<file path="config.mk">
export PLATFORM = ihp-sg13g2
export DESIGN_NAME = pc_sequencer
export DESIGN_NICKNAME = d
export VERILOG_FILES = /design/src/rtl/cpu_pkg.sv /design/src/rtl/pc_sequencer_wait_counter.sv /design/src/rtl/pc_sequencer.sv
export SDC_FILE = /design/constraint.sdc
export NUM_CORES = 1
export LEC_CHECK = 0
export BUFFER_PORTS_ARGS = -buffer_cell sg13g2_buf_2
export CORE_MARGIN = 30
export CORE_UTILIZATION = 50
export CTS_CLUSTER_SIZE = 7
export DETAILED_ROUTE_END_ITERATION = 8
export HOLD_SLACK_MARGIN = 0.05
export PLACE_DENSITY = 0.73
export REMOVE_ABC_BUFFERS = 1
export SLEW_MARGIN = 15
export SYNTH_ARGS = -nofsm -noshare
export SYNTH_HDL_FRONTEND = slang
export SYNTH_HIERARCHICAL = 1
export SYNTH_SLANG_ARGS = --single-unit
</file>
<file path="constraint.sdc">
create_clock -name clk -period 2.1 [get_ports clk]
set_input_delay 0.21 -clock clk [delete_from_list [all_inputs] [get_ports clk]]
set_output_delay 0.21 -clock clk [all_outputs]
set_load 0.1 [all_outputs]
</file>
<file path="src/rtl/cpu_pkg.sv">
// Shared CPU definitions: sequencer state encoding and register-file PC source select codes.
package cpu_pkg;

    // Sequencer states. The encoding is visible on state_o for debug.
    typedef enum logic [2:0] {
        IDLE       = 3'd0,
        LOAD_START = 3'd1,
        FETCH      = 3'd2,
        DECODE     = 3'd3,
        EXECUTE    = 3'd4,
        PC_UPDATE  = 3'd5,
        HALTED     = 3'd6
    } pc_state_t;

    // PC source select. The register file decodes these same values.
    typedef logic [1:0] pc_sel_t;
    localparam pc_sel_t PC_SEL_INC   = 2'b00;
    localparam pc_sel_t PC_SEL_START = 2'b01;
    localparam pc_sel_t PC_SEL_DP    = 2'b11;

    // Width of the fetch wait counter.
    localparam int WAIT_W = 4;

endpackage

</file>
<file path="src/rtl/pc_sequencer_wait_counter.sv">
// Loadable down-counter; o_done is high while the count is zero.
module wait_counter #(
    parameter int W = 4
) (
    input  logic         i_clk,
    input  logic         i_rst_n,
    input  logic         i_load,
    input  logic [W-1:0] i_load_val,
    input  logic         i_dec,
    output logic         o_done
);

    logic [W-1:0] r_cnt;

    // Load takes priority; decrement saturates at zero.
    always_ff @(posedge i_clk) begin
        if (!i_rst_n) begin
            r_cnt <= '0;
        end else if (i_load) begin
            r_cnt <= i_load_val;
        end else if (i_dec && (r_cnt != '0)) begin
            r_cnt <= r_cnt - W'(1);
        end
    end

    assign o_done = (r_cnt == '0);

endmodule

</file>
<file path="src/rtl/pc_sequencer.sv">
// Instruction-cycle controller: steps each instruction through fetch, decode,
// execute and PC update, drives the register-file PC controls and phase
// enables, and counts retired instructions.
module pc_sequencer
    import cpu_pkg::*;
#(
    parameter int FETCH_WAIT = 2,
    parameter int CNT_W      = 16
) (
    input  logic             clk,
    input  logic             rst_n,
    input  logic             start,
    input  logic             halt_req,
    input  logic             exec_busy,
    input  logic             branch_taken,
    output logic             load_pc,
    output logic [1:0]       sel_pc,
    output logic             en_ir,
    output logic             en_exec,
    output logic             running,
    output logic [2:0]       state_o,
    output logic [CNT_W-1:0] retired
);

    // Counter preload so that FETCH lasts exactly FETCH_WAIT cycles:
    // done is seen on the cycle the count reaches zero.
    localparam logic [WAIT_W-1:0] WAIT_LOAD = WAIT_W'(FETCH_WAIT - 1);

    pc_state_t        r_state;
    logic             r_branch_q;
    logic [CNT_W-1:0] r_retired;

    logic w_wc_load;
    logic w_wc_dec;
    logic w_wc_done;

    // Keep the counter primed outside FETCH so it is ready on entry.
    assign w_wc_load = (r_state != FETCH);
    assign w_wc_dec  = (r_state == FETCH);

    wait_counter #(
        .W (WAIT_W)
    ) u_wait (
        .i_clk      (clk),
        .i_rst_n    (rst_n),
        .i_load     (w_wc_load),
        .i_load_val (WAIT_LOAD),
        .i_dec      (w_wc_dec),
        .o_done     (w_wc_done)
    );

    // Main sequencing FSM with branch capture and retired-instruction count.
    always_ff @(posedge clk) begin
        if (!rst_n) begin
            r_state    <= IDLE;
            r_branch_q <= 1'b0;
            r_retired  <= '0;
        end else begin
            case (r_state)
                IDLE, HALTED: begin
                    if (start) r_state <= LOAD_START;
                end
                LOAD_START: begin
                    r_retired <= '0;
                    r_state   <= FETCH;
                end
                FETCH: begin
                    if (w_wc_done) r_state <= DECODE;
                end
                DECODE: begin
                    r_state <= EXECUTE;
                end
                EXECUTE: begin
                    // branch_taken only matters on the exit cycle.
                    if (!exec_busy) begin
                        r_branch_q <= branch_taken;
                        r_state    <= PC_UPDATE;
                    end
                end
                PC_UPDATE: begin
                    r_retired <= r_retired + CNT_W'(1);
                    r_state   <= halt_req ? HALTED : FETCH;
                end
                default: begin
                    r_state <= IDLE;
                end
            endcase
        end
    end

    // Outputs are pure decodes of registered state; no input reaches them.
    assign load_pc = (r_state == LOAD_START) || (r_state == PC_UPDATE);
    assign sel_pc  = (r_state == LOAD_START)               ? PC_SEL_START :
                     ((r_state == PC_UPDATE) && r_branch_q) ? PC_SEL_DP    :
                                                              PC_SEL_INC;
    assign en_ir   = (r_state == FETCH) && w_wc_done;
    assign en_exec = (r_state == EXECUTE);
    assign running = (r_state != IDLE) && (r_state != HALTED);
    assign state_o = r_state;
    assign retired = r_retired;

endmodule
</file>
==> Word-level counts from Yosys, hierarchy flattened <==
Cells that the tools add are included.
{ "op_classes": {"eq_ne": 11, "bitwise": 2, "n_mux": 10, "reduce_logical": 15, "n_addsub": 2} }
{ "op_table": {"columns": ["cell", "count"], "rows": [
  ["$pmux W16 S2", 1],
  ["$pmux W3 S6", 1],
  ["$add A16 B1 Y16 const B", 1],
  ["$mux W3", 4],
  ["$eq A3 B3 Y1 const B", 3],
  ["$eq A3 B2 Y1 const B", 2],
  ["$ne A2 B2 Y1 const B", 3],
  ["$logic_and A1 B1 Y1", 4],
  ["$logic_not A4 Y1", 1],
  ["$mux W2", 2],
  ["$reduce_bool A2 Y1", 2],
  ["$reduce_bool A4 Y1", 1],
  ["$reduce_or A2 Y1", 2],
  ["$sub A4 B1 Y4 const B", 1],
  ["$eq A3 B1 Y1 const B", 1],
  ["$logic_not A3 Y1", 1],
  ["$ne A3 B2 Y1 const B", 1],
  ["$ne A3 B3 Y1 const B", 1],
  ["$reduce_and A3 Y1", 1],
  ["$reduce_bool A3 Y1", 1],
  ["$mux W1", 2],
  ["$not A1 Y1", 2],
  ["$reduce_and A2 Y1", 1],
  ["$logic_or A1 B1 Y1", 1]
]} }
{ "word_totals": {"out_inout_bits": 25, "regBits": 24} }

==> Depth between registers and ports, before layout <==
Gate-level depths: netlist (run 1).
{ "logic_depth": {"depth_word": 4, "ltp_mapped": 7} }

==> Hierarchy <==
The synthesis (run 1) kept the hierarchy.
{ "modules_own_cells": {"columns": ["module", "area_each_um2", "n_inst", "cells_each"], "rows": [
  ["pc_sequencer", 2467.5, 1, 169],
  ["wait_counter", 433.6, 1, 29]
]} }

==> Worst setup path after synthesis (run 1) <==
No wires, ideal clock.
{ "synth_path": {"kind": "register -> output", "startpoint": "register r_state[0] (netlist: state_o[0])", "endpoint": "output sel_pc[1]", "arrival_time_ns": 1.840, "required_ns": 1.890, "stages_incl_launch_ff": 6, "setup_slack_ns": 0.050, "path_cell_list": "dfrbpq_1 -> buf_2 -> nand2b_1 -> buf_4 -> buf_8 -> nor3_1"} }
{ "synth_between": {"elab_chain_cells": 4, "word_cells_on_any_way": 5} }
{ "synth_lines": {"columns": ["element", "line", "text"], "rows": [
  ["from (decl)", "pc_sequencer.sv:29", "pc_state_t r_state;"],
  ["from (signal assigned)", "pc_sequencer.sv:82", "r_state <= halt_req ? HALTED : FETCH;"],
  ["$eq A3 B3 Y1", "pc_sequencer.sv:94", "((r_state == PC_UPDATE) && r_branch_q) ? PC_SEL_DP :"],
  ["$logic_and A1 B1 Y1", "pc_sequencer.sv:94", null],
  ["$mux W2", "pc_sequencer.sv:94", null],
  ["$mux W2 *", "pc_sequencer.sv:93", "assign sel_pc = (r_state == LOAD_START) ? PC_SEL_START :"],
  ["to (decl)", "pc_sequencer.sv:17", "output logic [1:0] sel_pc,"]
]} }
Mark *: on every way between the ends. The rest lies on a longest branch, timed or not.

==> Final worst setup path (run 1) <==
{ "layout_path": {"startpoint": "register r_state[1] (netlist: state_o[1])", "endpoint": "output load_pc"} }
{ "layout_between": {"elab_chain_cells": 2, "word_cells_on_any_way": 3} }
{ "layout_lines": {"columns": ["element", "line", "text"], "rows": [
  ["$eq A3 B1 Y1 or $eq A3 B3 Y1 (tied branches)", "pc_sequencer.sv:92", "assign load_pc = (r_state == LOAD_START) || (r_state == PC_UPDATE);"],
  ["$logic_or A1 B1 Y1 *", "pc_sequencer.sv:92", null],
  ["to (decl)", "pc_sequencer.sv:16", "output logic load_pc,"]
]} }
Marked as above.

==> results.md, run 1 <==
* Pwr Density at 286 nW/um^2
* Overall power at 0.955 mW
* Die height at 136 um
* CTS max path bufs at 2
* Post-synthesis cell type count at 28
* Worst-skew pair later-pin latency at 0.20 ns
* Placer congestion estimate at 0.490
* Inserted Clock Buffers at 5
* Post-CTS Hold Buffers at 0
* CTS tree: done
* Clk slew on worst S/H paths at 0.05 ns
* Tap Cells at 0
* H-tree depth at 2
* Post-CTS Setup Bufs at 0
* Area grow syn2layout at 15.3%
* WL Metal2 at 3.36 mm
* Hold/Removal Path Class: input port to flip-flop
* Req. time, crit path at 1.89 ns
* Register area share after synthesis at 40.5%
* Initial antenna violation count at 0
* Most common cell after layout, fill and taps aside: buf_2
* CP arrival at 1.21 ns
* Internal Power at 0.751 mW
* WL/cell at 21.8 um
* Compound-gate portion of the synthesized area at 13.0%
* Multiplexer area fraction after synthesis at 6.25%
* Placed Cells at 253
* Gr ovfl total at 0
* Sw power at 0.205 mW
* # diodes at 0
* Pre-Repair DR Iteration Count at 4
* Final Non-Filler Cells at 258
* Fmax at 702 MHz
* Synth area leader: dfrbpq_1
* IO buf count at 30
* Net Sw Frac at 21.4%
* WHS Path Cells at 3
* Sequential share of power at 66.7%
* Synth Area per Inst at 14.7 sq um
* Root buffer cell: buf_4
* Slew HR at 84.9%
* CP Launch Type: flip-flop
* Worst Skew at 0.00514 ns
* CP Max Fanout at 8
* CTS sink count at 24
* Place WS at 0.702 ns
* DR vias/cell at 5.59
* Largest family of logic cells by synthesized area: simple AND/OR/NAND/NOR gates
* Die width at 136 um
* Core area at 5730 sq um
* Via count at 1442
* Final worst slack at 0.676 ns
* Combinational Power Share at 13.6%
* Simple-gate share of the synthesized area at 30.5%
* Io pins at 31
* Reg2reg start: retired[0]
* DRT iter0 DRCs at 53
* Residual DRC at 0
* Die Footprint at 18500 sq um
* Min-delay src: rst_n
* Routed wl Metal4 at 51 um
* Fillers at 339
* Pin count of the biggest net entering global routing at 9
* Yosys top cell area share at 40.5%
* Routed Antenna Nets at 0
* Crit share post-route at 67.8%
* Top Metal Used: Metal4
* Vias in the first global route at 1432
* Max-fanout violation count at 0
* Metal3 WL at 2.22 mm
* Syn Inst Count at 198
* Clock group share of total power at 19.6%
* Hold_ws at 0.229 ns
* Gates resized, CTS repair at 0
* RSZ-0062 raised after global routing: false
* Overall Global Routing Usage at 4.30%
* Setup Crit Path Kind: flip-flop to output pin
* Drt total wl at 5.64 mm
* Most frequent cells in the layout: 30 x buf_2, 25 x tiehi, 24 x nand2_1, 24 x dfrbpq_1, 19 x a21oi_1
* Final setup violation count at 0
* Hold EP: u_wait/r_cnt[0]
* Max_cap viols at 0
* Initial core utilization at 50.6%
* DP Wirelength at 4.36 mm
* Synth top area cells: dfrbpq_1 41%, mux2_1 6.3%, nand2_1 6.0%, a21oi_1 5.9%, o21ai_1 4.7%
* Post-synthesis xor/xnor area fraction at 0%
* Site Rows at 20
* CP Capture Type: output pin
* Final Net Count at 266
* Final Critical Period at 1.42 ns
* Reg-to-reg endpoint: retired[10]
* Yosys Warn Count at 4
* Worst-case reg-to-reg path depth at 5
* Fin util at 58.3%
* Flop2flop setup slack at 0.69 ns
* Status: completed
* Netlist Area Pre-Place at 2900 sq um
* Worst Max-Slew Pin Slew at 0.378 ns
* Share of cells above drive strength 1 at 15.9%
* Synth Register Bits at 24
* Max VDD drop at 2.16 mV
* Slew Limit Fails at 0
* Leakage at 158 nW
* Global-route wire length before repair at 8.94 mm
* Final Hold Vio Count at 0
## worst max-delay path, cell delays in order (launching register included)
cell and delay (ns):
dfrbpq_1 0.21, nand2b_1 0.31, inv_8 0.06, buf_1 0.17, buf_2 0.26
## worst max-delay path by stage
stage | startpoint | to | depth (start not counted)
4_1_cts | state_o[1] | load_pc | 4
6_report | state_o[1] | load_pc | 4
2_1_floorplan | state_o[0] | sel_pc[1] | 2
3_5_place_dp | retired[0] | retired[10] | 5
5_1_grt | retired[0] | retired[10] | 5
3_3_place_gp | retired[0] | retired[10] | 5
## area by class of cell
type	instances	area [sq um]	share of cell area (%)
Clock buffer	5	72.6	2.17
Inverter	13	83.5	2.50
Multi-Input combinational cell	145	1440	43.1
Sequential cell	24	1180	35.2
Tie cell	28	203	6.08
Timing Repair Buffer	43	367	11.0
## cell families (layout without fill, tap and decap cells)
logic type             after synthesis  after routing
and+or+nand+nor                     96             96
AOI/OAI and AO/OA                   39             39
buffers and inverters               26             61
DFF                                 24             24
muxes                               10             10
other                                3             28
## per-layer routing
layer   global-route usage, %  vias to the layer above
Metal4                      0                        0
Metal2                   11.8                      631
Metal5                      0                        -
Metal1                      -                      795
Metal3                   6.13                       16
## metrics by stage
stage / cell area, sq um / TNS, ns
2_1_floorplan: 2900 / -0.561
3_3_place_gp: 3270 / 0
3_5_place_dp: 3270 / 0
4_1_cts: 3340 / 0
5_1_grt: 3340 / 0
6_report: 3340 / 0
## registers in the layout, summed over array words and instances, names as in the netlist
name,flops
r_branch_q,1
u_wait/r_cnt,4
retired,16
state_o,3
## cells in the mapped netlist
cell type / number
dfrbpq_1: 24
nand2_1: 24
a21oi_1: 19
o21ai_1: 15
nand3_1: 13
inv_1: 12
nor3_1: 12
mux2_1: 10
nand3b_1: 8
nand2b_1: 7
nor4_1: 7
nor2_1: 6
and2_1: 5
buf_4: 5
nand4_1: 5
a21oi_2: 4
buf_2: 4
nor2b_1: 4
or2_1: 3
buf_8: 2
tiehi: 2
a22oi_1: 1
buf_1: 1
dlygate4sd1_1: 1
inv_8: 1
nor4_2: 1
or3_1: 1
tielo: 1
## power groups by stage
stage	logic, mW	registers, mW	clock network (mW)
after floorplan	0.0778	0.662	0
final	0.130	0.638	0.188
after global routing	0.141	0.637	0.211
after detailed placement	0.130	0.646	0
after CTS	0.130	0.637	0.193
after global placement	0.129	0.645	0
Power figures use the tool's default switching activity.
==> run 2: changes to the inputs <==
--- a/config.mk
+++ b/config.mk
@@ -11,7 +11,7 @@
 export CTS_CLUSTER_SIZE = 7
 export DETAILED_ROUTE_END_ITERATION = 8
 export HOLD_SLACK_MARGIN = 0.05
-export PLACE_DENSITY = 0.73
+export PLACE_DENSITY = 0.76
 export REMOVE_ABC_BUFFERS = 1
 export SLEW_MARGIN = 15
 export SYNTH_ARGS = -nofsm -noshare
==> constraint.sdc (replaced) <==
create_clock -name clk -period 1.2 [get_ports clk]
set_input_delay 0.12 -clock clk [delete_from_list [all_inputs] [get_ports clk]]
set_output_delay 0.12 -clock clk [all_outputs]
set_load 0.1 [all_outputs]
==> run 2 against run 1 <==
Highest routed layer unchanged. Clock power increased by 70%. Final cell count increased by 5.4%. Non-clock buffer count increased by 14. Clock skew about the same. Sequential share of layout area decreased by 1.4 points. Critical path depth unchanged. Worst hold slack got worse by 0.074 ns. First-iteration DRC count increased by 68%. Sequential power increased by 76%. Cell area increased by 4.3%. Flip-flop and latch count unchanged. Via count increased by 3.6%. Largest power group unchanged.
==> results.md, run 2 (synthesis results as in run 1) <==
* Most frequent cells in the layout: 30 x buf_2, 25 x tiehi, 24 x nand2_1, 24 x buf_1, 23 x dfrbpq_1
* Hold_ws at 0.155 ns
* Drt total wl at 5.72 mm
* Most common cell after layout, fill and taps aside: buf_2
* WL Metal2 at 3.35 mm
* Status: completed
* Gr ovfl total at 0
* Placer congestion estimate at 0.495
* Pwr Density at 479 nW/um^2
* Die Footprint at 18500 sq um
* Site Rows at 20
* Final Non-Filler Cells at 272
* Max_cap viols at 0
* Routed Antenna Nets at 0
* Setup TNS at 0 ns
* Fin util at 60.9%
* Req. time, crit path at 1.08 ns
* Setup Crit Path Kind: flip-flop to output pin
* Core area at 5730 sq um
* Routed wl Metal4 at 160 um
* DP Wirelength at 4.39 mm
* Root buffer cell: buf_4
* Tap Cells at 0
* Via count at 1494
* Metal3 WL at 2.21 mm
* Initial core utilization at 50.6%
* Area grow syn2layout at 20.3%
* Residual DRC at 0
* H-tree depth at 2
* # diodes at 0
* Share of cells above drive strength 1 at 17.6%
* Slew Limit Fails at 0
* Die height at 136 um
* Fmax at 883 MHz
* Max VDD drop at 8.08 mV
* Leakage at 153 nW
* Io pins at 31
* Slew HR at 90.3%
* Final Critical Period at 1.13 ns
* Overall Global Routing Usage at 4.27%
* Crit share post-route at 94.4%
* CTS tree: done
* Placed Cells at 267
* Fillers at 322
* Initial antenna violation count at 0
* CP Capture Type: output pin
* Hold/Removal Path Class: input port to flip-flop
* Worst Skew at 0.00520 ns
* Number of flip-flops in the largest register at 16
* Global-route wire length before repair at 8.96 mm
* Vias in the first global route at 1482
* Final Net Count at 280
* CP Max Fanout at 4
* Post-CTS Setup Bufs at 0
* Die width at 136 um
* Final setup violation count at 0
* Final Hold Vio Count at 0
* Worst Max-Slew Pin Slew at 0.244 ns
* CP arrival at 1.01 ns
* Pin count of the biggest net entering global routing at 9
* CTS sink count at 24
* DR vias/cell at 5.49
* Reg area at 1180 sq um
* Inserted Clock Buffers at 5
* DRT iter0 DRCs at 89
* Worst-skew pair later-pin latency at 0.19 ns
* Final Cell Area at 3490 sq um
* Max-fanout violation count at 0
* Clk slew on worst S/H paths at 0.05 ns
* WL/cell at 21.0 um
* IO buf count at 30
* CP Launch Type: flip-flop
* Pre-Repair DR Iteration Count at 4
* Area of the multi-input gates at 1460 sq um
* Area post-placement at 3380 sq um
* CTS max path bufs at 2
-- run 2: cell count changes in the layout (fill, tap and decap cells not counted), sizes merged --
cell  before  now
buf       48   62
-- run 2: worst max-delay path, stage by stage (launching register included) --
cell      delay [ns]
dfrbpq_1        0.20
nand2b_2        0.16
buf_1           0.12
nor3_1          0.12
buf_4           0.21
-- run 2: area by class of cell --
type	instances	area share, %
tie cells	28	5.82
flip-flops and latches	24	33.7
multi-input cells	145	41.9
repair buffers	57	14.0
clock buffers	5	2.08
inverters	13	2.39
-- run 2: stage by stage --
stage | worst slack, ns | power [mW]
6_report | 0.0677 | 1.67
5_1_grt | -0.0285 | 1.72
4_1_cts | 0.0195 | 1.68
3_5_place_dp | 0.0528 | 1.36
3_3_place_gp | 0.109 | 1.36
2_1_floorplan | -1.23 | 1.30
-- run 2: power by group --
group          total (mW)  switching [mW]  internal, mW
clock               0.320           0.167         0.154
sequential           1.12          0.0139          1.10
combinational       0.235           0.171        0.0636
-- run 2: final timing paths --
path         slack, ns  cells after the start   startpoint          end
min reg2reg       0.34                      2  retired[15]  retired[15]
max reg2reg       0.10                      4  retired[10]  retired[13]
min               0.15                      3        rst_n   retired[6]
max               0.07                      4   state_o[1]    sel_pc[1]
-- run 2: layer usage --
layer / vias to the layer above / global-route usage, % / part of all wire (%)
Metal5: - / 0 / 0
Metal4: 0 / 0 / 2.8
Metal3: 31 / 6.21 / 39
Metal2: 636 / 11.5 / 59
Metal1: 827 / - / -
-- run 2: what timing repair did --
| item | 4_1_cts | 5_1_grt |
|---|---|---|
| resized for setup | 0 | 8 |
| endpoints found under the setup margin | 0 | 10 |
| hold buffers | 0 | 0 |
==> run 3: changes to the inputs <==
--- a/config.mk
+++ b/config.mk
@@ -6,12 +6,15 @@
 export NUM_CORES = 1
 export LEC_CHECK = 0
 export BUFFER_PORTS_ARGS = -buffer_cell sg13g2_buf_2
+export CELL_PAD_IN_SITES_DETAIL_PLACEMENT = 0
+export CELL_PAD_IN_SITES_GLOBAL_PLACEMENT = 1
+export CORE_ASPECT_RATIO = 0.6
 export CORE_MARGIN = 30
-export CORE_UTILIZATION = 50
+export CORE_UTILIZATION = 40
 export CTS_CLUSTER_SIZE = 7
 export DETAILED_ROUTE_END_ITERATION = 8
 export HOLD_SLACK_MARGIN = 0.05
-export PLACE_DENSITY = 0.76
+export PLACE_DENSITY_LB_ADDON = 0.1
 export REMOVE_ABC_BUFFERS = 1
 export SLEW_MARGIN = 15
 export SYNTH_ARGS = -nofsm -noshare
==> run 3 against run 2 <==
Flip-flop and latch count is the same. Worst setup slack gained 0.0017 ns. Critical path depth grew 1. Sequential power is essentially flat. Final cell count grew 1.8%. Combinational power grew 14%. First-iteration DRC count shrank 45%. Global-route usage shrank 0.21 points. Cell area grew 3.4%. Routed wire length grew 9.2%. Critical endpoint is now retired[15]. Largest cell class unchanged. Largest power group unchanged.
==> results.md, run 3 (synthesis results as in run 1) <==
* Hold/Removal Path Class: input port to flip-flop
* Worst Max-Slew Pin Slew at 0.272 ns
* CTS sink count at 24
* Final Net Count at 285
* WHS Path Cells at 3
* Crit share post-route at 94.2%
* H-tree depth at 2
* # diodes at 0
* Via count at 1524
* Worst-skew pair later-pin latency at 0.19 ns
* Status: completed
* DP Wirelength at 5.13 mm
* Placed Cells at 272
* Place WS at 0.0792 ns
* WL/cell at 22.6 um
* Most common cell after layout, fill and taps aside: buf_2
* Residual DRC at 0
* Tap Cells at 0
* Die height at 126 um
* Final worst slack at 0.0694 ns
* IO buf count at 30
* Pre-Repair DR Iteration Count at 4
* Worst-case reg-to-reg path depth at 5
* Slew Limit Fails at 0
* CTS max path bufs at 2
* Req. time, crit path at 1.27 ns
* Gr ovfl total at 0
* Fin util at 51.3%
* Post-CTS Setup Bufs at 0
* Clk slew on worst S/H paths at 0.05 ns
* Worst Skew at 0.00462 ns
* CTS tree: done
* Number of flip-flops in the largest register at 16
* Routed wl Metal4 at 55 um
* Initial core utilization at 41.3%
* Final setup violation count at 0
* Placer congestion estimate at 0.498
* Gates resized, CTS repair at 0
* Overall Global Routing Usage at 4.05%
* Final Hold Vio Count at 0
* Fmax at 885 MHz
* Final Critical Period at 1.13 ns
* CP Max Fanout at 5
* Max_cap viols at 0
* Routed Antenna Nets at 0
* Setup Crit Path Kind: flip-flop to flip-flop
* CP arrival at 1.20 ns
* Share of cells above drive strength 1 at 17.0%
* Pin count of the biggest net entering global routing at 9
* Drt total wl at 6.25 mm
* Hold_ws at 0.136 ns
* Die width at 170 um
* Most frequent cells in the layout: 29 x buf_2, 27 x buf_1, 25 x tiehi
* Max VDD drop at 4.16 mV
* CP Launch Type: flip-flop
* Leakage at 228 nW
* Die Footprint at 21400 sq um
* Site Rows at 17
* Area grow syn2layout at 24.4%
* WL Metal2 at 2.83 mm
* Post-CTS Hold Buffers at 0
* Slew HR at 89.2%
* Metal3 WL at 3.37 mm
* RSZ-0062 raised after global routing: false
* Core area at 7030 sq um
* DRT iter0 DRCs at 49
* DR vias/cell at 5.50
* Root buffer cell: buf_4
* Inserted Clock Buffers at 5
* Io pins at 31
* Initial antenna violation count at 0
* Pwr Density at 474 nW/um^2
* Max-fanout violation count at 0
* Overall power at 1.71 mW
* Global-route wire length before repair at 9.77 mm
* CP Capture Type: flip-flop
* Vias in the first global route at 1620
* Final Non-Filler Cells at 277
==> run 3: cell count changes in the layout (fill, tap and decap cells not counted), moves of 2 or more <==
cell / previous run / this run
nor3_2: 2 / 0
buf_8: 0 / 2
buf_1: 24 / 27
nor3_1: 10 / 12
buf_16: 0 / 2
==> run 3: final timing paths <==
kind | from | to | slack (ns)
setup / recovery | retired[10] | retired[15] | 0.07
setup reg to reg | retired[10] | retired[15] | 0.07
hold reg to reg | retired[15] | retired[15] | 0.32
hold / removal | rst_n | u_wait/r_cnt[0] | 0.14
==> run 3: layout make-up <==
class                      instances  area [sq um]
clock buffer                       5          72.6
multi-input combinational        145          1450
inverter                          13          83.5
tie                               28           203
timing repair buffer              62           626
fill                             421          3420
sequential                        24          1180
==> run 3: report_power, final <==
part           total, mW  internal [mW]  switching [mW]
combinational      0.269         0.0874           0.182
clock              0.328          0.154           0.174
sequential          1.12           1.10          0.0137
==> run 3: layer usage <==
layer	part of all wire, %	global-route usage, %	vias to the layer above
Metal5	0	0	-
Metal4	0.88	0	0
Metal3	54	7.93	19
Metal2	45	8.28	671
Metal1	-	-	834
==> run 3: worst max-delay path, cell delays in order, from the launching register on <==
cell      delay (ns)
dfrbpq_1        0.23
nand4_1         0.17
buf_1           0.13
nor4_1          0.20
mux2_1          0.22
a21oi_2         0.06
==> run 3: metrics by stage <==
step | instance area [sq um] | TNS, ns
2_1_floorplan | 2900 | -13.16
3_3_place_gp | 3520 | 0
3_5_place_dp | 3520 | 0
4_1_cts | 3590 | 0
5_1_grt | 3610 | 0
6_report | 3610 | 0
